<file path="src/rtl/writeback_stage.sv">
// writeback_stage: final pipeline stage. Captures one instruction per cycle
// from MEM, selects and extends the load or ALU result, and drives a one-cycle
// register file write pulse on the following cycle. It also flags misaligned
// loads and counts retired instructions.
//
// Optional feature macro: WB_BYPASS_EN
//   defined   -> combinational forwarding port mirrors the write being captured
//   undefined -> bypassValid/bypassAddr/bypassData tied to 0
//
// Handshake: an instruction transfers on a rising edge where inValid=1 and
// inReady=1 (inReady = !stall). inValid may drop at any time without a
// transfer; a flushed transfer is consumed but produces no write, no alignErr
// and no retirement.
module writeback_stage (
    input  logic        clk,
    input  logic        rstN,
    input  logic        inValid,
    output logic        inReady,
    input  logic        stall,
    input  logic        flush,
    input  logic        inRegWrite,
    input  logic [4:0]  inRegAddr,
    input  logic        inMemToReg,
    input  logic [31:0] inAluResult,
    input  logic [31:0] inMemData,
    input  logic [1:0]  inLoadSize,
    input  logic        inLoadUnsigned,
    output logic        writeEn,
    output logic [4:0]  writeAddr,
    output logic [31:0] writeData,
    output logic        alignErr,
    output logic [31:0] retiredCount,
    output logic        bypassValid,
    output logic [4:0]  bypassAddr,
    output logic [31:0] bypassData
);

    localparam logic [1:0] SIZE_WORD = 2'b00;
    localparam logic [1:0] SIZE_HALF = 2'b01;
    localparam logic [1:0] SIZE_BYTE = 2'b10;

    logic        capture;
    logic        misaligned;
    logic        write_ok;
    logic [7:0]  byte_lane;
    logic [15:0] half_lane;
    logic [31:0] result;

    logic        we_q, we_d;
    logic [4:0]  waddr_q, waddr_d;
    logic [31:0] wdata_q, wdata_d;
    logic        align_q, align_d;
    logic [31:0] retired_q, retired_d;

    assign inReady = !stall;
    assign capture = inValid && !stall;

    // Result selection: pick the addressed lane and extend it for sub-word loads.
    always_comb begin
        byte_lane = 8'h00;
        half_lane = 16'h0000;
        result    = inAluResult;
        case (inAluResult[1:0])
            2'd0:    byte_lane = inMemData[7:0];
            2'd1:    byte_lane = inMemData[15:8];
            2'd2:    byte_lane = inMemData[23:16];
            default: byte_lane = inMemData[31:24];
        endcase
        half_lane = inAluResult[1] ? inMemData[31:16] : inMemData[15:0];
        if (inMemToReg) begin
            case (inLoadSize)
                SIZE_BYTE: result = inLoadUnsigned ? {24'h0, byte_lane}
                                                   : {{24{byte_lane[7]}}, byte_lane};
                SIZE_HALF: result = inLoadUnsigned ? {16'h0, half_lane}
                                                   : {{16{half_lane[15]}}, half_lane};
                // Word and the reserved encoding both return the full word.
                default:   result = inMemData;
            endcase
        end
    end

    // Misalignment only applies to loads; byte loads are always aligned.
    always_comb begin
        misaligned = 1'b0;
        if (inMemToReg) begin
            case (inLoadSize)
                SIZE_HALF: misaligned = inAluResult[0];
                SIZE_BYTE: misaligned = 1'b0;
                default:   misaligned = (inAluResult[1:0] != 2'b00);
            endcase
        end
    end

    assign write_ok = inRegWrite && (inRegAddr != 5'd0) && !flush && !misaligned;

    // Next-state: write pulse, error pulse and counter advance only on a capture.
    always_comb begin
        we_d      = 1'b0;
        align_d   = 1'b0;
        waddr_d   = waddr_q;
        wdata_d   = wdata_q;
        retired_d = retired_q;
        if (capture) begin
            waddr_d = inRegAddr;
            wdata_d = result;
            we_d    = write_ok;
            align_d = misaligned && !flush;
            if (!flush) begin
                retired_d = retired_q + 32'd1;
            end
        end
    end

    // State registers; reset clears any in-flight write immediately.
    always_ff @(posedge clk or negedge rstN) begin
        if (!rstN) begin
            we_q      <= 1'b0;
            waddr_q   <= 5'd0;
            wdata_q   <= 32'd0;
            align_q   <= 1'b0;
            retired_q <= 32'd0;
        end else begin
            we_q      <= we_d;
            waddr_q   <= waddr_d;
            wdata_q   <= wdata_d;
            align_q   <= align_d;
            retired_q <= retired_d;
        end
    end

    assign writeEn      = we_q;
    assign writeAddr    = waddr_q;
    assign writeData    = wdata_q;
    assign alignErr     = align_q;
    assign retiredCount = retired_q;

`ifdef WB_BYPASS_EN
    assign bypassValid = capture && write_ok;
    assign bypassAddr  = inRegAddr;
    assign bypassData  = result;
`else
    assign bypassValid = 1'b0;
    assign bypassAddr  = 5'd0;
    assign bypassData  = 32'd0;
`endif

endmodule

</file>
<file path="config.mk">
export PLATFORM = asap7
export DESIGN_NAME = writeback_stage
export DESIGN_NICKNAME = d
export VERILOG_FILES = /design/src/rtl/writeback_stage.sv
export SDC_FILE = /design/constraint.sdc
export NUM_CORES = 1
export LEC_CHECK = 0
export ABC_AREA = 1
export BUFFER_PORTS_ARGS = -buffer_cell BUFx4_ASAP7_75t_R
export CORE_AREA = 0.5 0.5 13.4 13.6
export CORNER = TC
export CTS_CLUSTER_DIAMETER = 20
export DETAILED_ROUTE_END_ITERATION = 8
export DIE_AREA = 0 0 13.9 14.1
export PLACE_DENSITY = 0.74
export SKIP_LAST_GASP = 1
export SYNTH_ARGS = -nofsm -noshare
export SYNTH_HDL_FRONTEND = slang
export SYNTH_SLANG_ARGS = --single-unit
</file>
<file path="constraint.sdc">
# times in ps, capacitances in fF
create_clock -name clk -period 360 [get_ports clk]
set_input_delay 108 -clock clk [delete_from_list [all_inputs] [get_ports clk]]
set_output_delay 108 -clock clk [all_outputs]
set_load 1 [all_outputs]
</file>
==> metrics.cfg, run 1 <==
[run_status]
outcome = finished, final reports clean

[yosys]
yosysTopAreaCell = DFFASRHQNx1
synth_commonest_cells = INVx1, AO21x1, DFFASRHQNx1, BUFx2, OA21x2
ys_types = 36
synth_ff_type = DFFASRHQNx1
synth_top_area_share_pct = 37.0
ys_ff_latch = 71
async_flop_share_pct = 100
syn_area_sq_um = 72.8
yosysMostFrequentCell = INVx1
yosys_warnings = 1
syn_avg_cell_area_sq_um = 0.131
yosysSeqAreaShare_pct = 37.0
syn_inst = 555
synth_area_leaders = DFFASRHQNx1, AO21x1, OA21x2

[setup_path]
end_kind = output port
crit_chain = INVx1 > BUFx4
cp-start-kind = flip-flop
crit_arrival_ps = 203
cp_top_family = flip-flops
critPathMaxStageDelay_ps = 75
r2r_cells = 7
r2r_setup_slack_ps = 71
required_ps = 252
crit_fanout = 4
timing.rr.start = retiredCount[14]
path_class = flip-flop to output port
cpMaxStageDelayCell = DFFASRHQNx1
cp_num_buf_inv = 2
reg2reg_to = retiredCount[31]
startpoint = retiredCount[0]

[run]
maxCapViolations = 0

[placed_design]
pre_cts_slack_ps = 10.5
io_buffers = 150
hpwl_microns = 1350
finalWeightedCongestion = 0.602

[drt]
route.detailed.drc = 0
wl_m2_microns = 541
drtPass1Iterations = 3
postRouteAntennaNets = 0
viasPerCell = 6.52
wl_per_cell_microns = 1.89
drt_iter0_drc = 102
vias = 5673
dr_wl_m3_microns = 842
drt-total-wl_microns = 1650
wl_m4_microns = 183

[clocking]
cts_tree = built
cts_resized = 0
post-cts-setup-buffer-count = 0
clk_pin_slew_ps = 22
clk_latency_ps = 63
h-tree-depth = 3
cts_buffers = 9
ctsHoldBuffers = 0
clk_path_buf_depth = 2
cts_root_buf = BUFx4
clock_sinks = 71

[worst_hold_path]
min_to = writeData[3]
min_path_cells = 1
hold_class = flip-flop to flip-flop
min-delay-start = writeData[3]

[sta]
fin_crit_ps = 311
worstMarginPinSlew_ps = 188
drv_slew = 0
holdWs_ps = 57.5
rsz0062_at_grt = false
finalSetupViolCount = 0
timing_hold_violations_final = 0
clock.fmax_mhz = 3210
max_slew_margin_pct = 41.4
fin_ws_ps = 48.6
fin_tns_setup_ps = 0
fin_skew_ps = 4.07
post-route-period-util_pct = 86.5

[floorplanning]
die_x_microns = 13.9
io_pins = 189
die-area_sq_um = 196
coreArea_sq_um = 167
initial_core_util_pct = 43.7
die_h_microns = 14.1
num_rows = 48

[layout]
areaGrowthSynthToFinish_pct = 28.4
insertedDiodeCount = 0
fillers = 923
final_util_pct = 56.1
drive_gt1_share_pct = 38.4
layout.nets = 849

[grt]
grt_first_pass_wirelength_microns = 2640
grt_usage_pct = 10.6
overflow = 0
grt_max_degree = 72
grt_pass1_vias = 5551

[pwr]
p_per_area_nw_per_um2 = 7040
ir_drop_uv = 2100
p_leak_nw = 71.0

layout make-up:
class | instances | area, sq um | share of cell area, %
tie cells | 109 | 4.77 | 5.10
clock buffers | 13 | 1.44 | 1.55
inverters | 88 | 3.95 | 4.23
clock inverters | 2 | 0.175 | 0.187
flip-flops and latches | 71 | 26.9 | 28.8
well taps | 96 | 2.80 | 3.00
multi-input cells | 330 | 36.9 | 39.5
repair buffers | 161 | 16.4 | 17.6
per-layer routing:
metal / GRT usage [%] / vias up
M7: 0 / -
M6: 0 / 0
M5: 3.21 / 2
M4: 4.01 / 116
M3: 22.5 / 431
M2: 21.8 / 3001
M1: - / 2123
worst register-to-register path: stages (launching register included):
cell	delay [ps]
DFFASRHQNx1	80
NOR2x1	29
NAND2x2	25
NOR2x1	22
NAND3x1	25
NOR3x1	30
AND3x1	27
XOR2x2	35
logic make-up (layout without fill, tap and decap cells):
logic type | count (synthesis) | in the layout | share of synthesized area [%]
XOR/XNOR | 20 | 20 | 4.43
AO/OA/AOI/OAI | 194 | 194 | 29.1
other | 2 | 109 | 0.120
AND/OR/NAND/NOR | 116 | 116 | 17.2
flip-flops | 71 | 71 | 37.0
buffers and inverters | 152 | 264 | 12.1
registers in the layout, summed over array words and instances, names as in the netlist:
signal,count
writeData,32
writeEn,1
alignErr,1
writeAddr,5
retiredCount,32
where the power goes:
part / switching, mW / internal, mW / leakage, nW
logic: 0.118 / 0.133 / 57.0
clock network: 0.0817 / 0.0739 / 1.96
registers: 0.0282 / 0.223 / 12.1
per-stage QoR:
step	area, sq um	cells	total power, mW
2_1_floorplan	77.4	662	0.410
3_3_place_gp	91.8	855	0.504
3_5_place_dp	91.8	855	0.507
4_1_cts	93.4	870	0.661
5_1_grt	93.4	870	0.682
6_report	93.4	870	0.658
placed cells by master (no fill, tap or decap), types with 12 or more instances in the layout:
cell type	instances
NOR2x1	37
AO22x2	17
TIELOx1	38
OA21x2	41
AND2x2	18
AOI21x1	15
AND3x1	12
AO21x1	74
OAI21x1	15
BUFx4	159
XOR2x2	19
TIEHIx1	71
INVx1	81
DFFASRHQNx1	71
worst max-delay path by stage:
stage | slack (ps) | end | depth (start not counted)
6_report | 49 | retiredCount[0] | 2
5_1_grt | 34 | retiredCount[0] | 2
4_1_cts | 45 | retiredCount[0] | 2
3_5_place_dp | 11 | writeData[30] | 7
3_3_place_gp | 16 | writeData[29] | 7
2_1_floorplan | 51 | writeData[13] | 8
No activity file was read; power rests on OpenSTA's default activity.
==> run 2, diff against run 1 <==
--- a/config.mk
+++ b/config.mk
@@ -12,6 +12,7 @@
 export CTS_CLUSTER_DIAMETER = 20
 export DETAILED_ROUTE_END_ITERATION = 8
 export DIE_AREA = 0 0 13.9 14.1
+export MAX_ROUTING_LAYER = M5
 export PLACE_DENSITY = 0.74
 export SKIP_LAST_GASP = 1
 export SYNTH_ARGS = -nofsm -noshare
==> run 2 against run 1 <==
Core utilization is 0.19 points higher; critical path depth stayed put; worst setup slack worse by 2.5 ps; routed wire length is 0.36% higher; final cell count is 0.11% higher; clock skew is 0.71 ps lower; first-iteration DRC count is 8.8% lower; clock power is 14% higher; clock-buffer cell count stayed put; power is 3.4% higher; critical path type unchanged; critical endpoint unchanged.
==> metrics.cfg, run 2 (synthesis results as in run 1) <==
[worst_hold_path]
hold_class = flip-flop to flip-flop

[drt]
drtPass1Iterations = 4
top_layer_used = M5
wl_m2_microns = 582
drt-total-wl_microns = 1650
wl_m4_microns = 161
drt_iter0_drc = 93
route.detailed.drc = 0
viasPerCell = 6.54
postRouteAntennaNets = 0
wl_per_cell_microns = 1.90
dr_wl_m3_microns = 810
vias = 5699

[clocking]
h-tree-depth = 3
clock_sinks = 71
clk_latency_ps = 64
ctsHoldBuffers = 0
clk_path_buf_depth = 2
clk_pin_slew_ps = 24
cts_buffers = 9
cts_resized = 0
cts_root_buf = BUFx4
cts_tree = built
post-cts-setup-buffer-count = 0

[run_status]
outcome = finished, final reports clean

[floorplanning]
initial_core_util_pct = 43.7
num_rows = 48
die-area_sq_um = 196
io_pins = 189
coreArea_sq_um = 167
die_x_microns = 13.9
die_h_microns = 14.1

[sta]
fin_crit_ps = 314
rsz0062_at_grt = false
fin_tns_setup_ps = 0
post-route-period-util_pct = 87.2
fin_skew_ps = 3.36
timing_hold_violations_final = 0
drv_slew = 0
finalSetupViolCount = 0
clock.fmax_mhz = 3190
max_slew_margin_pct = 38.9
worstMarginPinSlew_ps = 196

[placed_design]
io_buffers = 150
hpwl_microns = 1330
dp_cells = 855
finalWeightedCongestion = 0.642

[layout]
layout_common_cells = BUFx4, INVx1, AO21x1
layout.cells.non_filler = 871
insertedDiodeCount = 0
fillers = 896
layout_commonest_cell = BUFx4
areaGrowthSynthToFinish_pct = 28.8
layout.nets = 849
drive_gt1_share_pct = 38.5

[grt]
grt_usage_pct = 13.8
grt_first_pass_wirelength_microns = 2660
grt_pass1_vias = 5527
grt_max_degree = 72
overflow = 0

[pwr]
p_leak_nw = 71.6
ir_drop_uv = 2130
p_per_area_nw_per_um2 = 7250
power_mw = 0.680

[run]
maxCapViolations = 0

[setup_path]
cp-start-kind = flip-flop
required_ps = 252
path_class = flip-flop to output port
crit_fanout = 4
end_kind = output port
crit_arrival_ps = 206

## run 2: final timing paths
check	start	end	slack (ps)	depth (start not counted)
worst max register to register	retiredCount[14]	retiredCount[31]	71	7
worst min-delay path	writeData[2]	writeData[2]	58	1
max in group asynchronous	rstN	writeData[9]	235	1
worst min register to register	writeData[2]	writeData[2]	58	1
min in group asynchronous	rstN	retiredCount[29]	65	1
worst max-delay path	retiredCount[0]	retiredCount[0]	46	2
## run 2: metal layers
metal / global-route usage (%) / up-vias
M1: - / 2123
M2: 23.2 / 3021
M3: 21.7 / 436
M4: 2.98 / 119
M5: 4.02 / 0
M6: - / 0
M7: - / -
## run 2: layout make-up
cell class	count	area, sq um	share of cell area, %
multi-input cells	330	36.9	39.4
flip-flops and latches	71	26.9	28.7
repair buffers	161	16.4	17.5
tie cells	109	4.77	5.09
inverters	88	3.95	4.22
well taps	96	2.80	2.99
clock buffers	13	1.68	1.79
clock inverters	3	0.262	0.280
## run 2: power breakdown
group	internal, mW	switching [mW]
clock	0.0907	0.0875
sequential	0.222	0.0280
combinational	0.133	0.118
## run 2: critical path, cell delays in order, from the launching register on
cell and delay, ps:
DFFASRHQNx1 76, INVx1 32, BUFx4 34
## run 2: through the flow
stage | utilization, % | instance area (sq um) | setup slack (ps) | hold WS (ps)
final | 56.3 | 93.7 | 46.0 | 57.8
after global routing | 56.3 | 93.7 | 33.4 | 58.6
after CTS | 56.3 | 93.7 | 43.4 | 57.6
after detailed placement | 55.1 | 91.8 | 11.0 | 57.6
after global placement | 55.1 | 91.8 | 16.0 | 58.0
after floorplan | - | 77.4 | 50.9 | 55.8
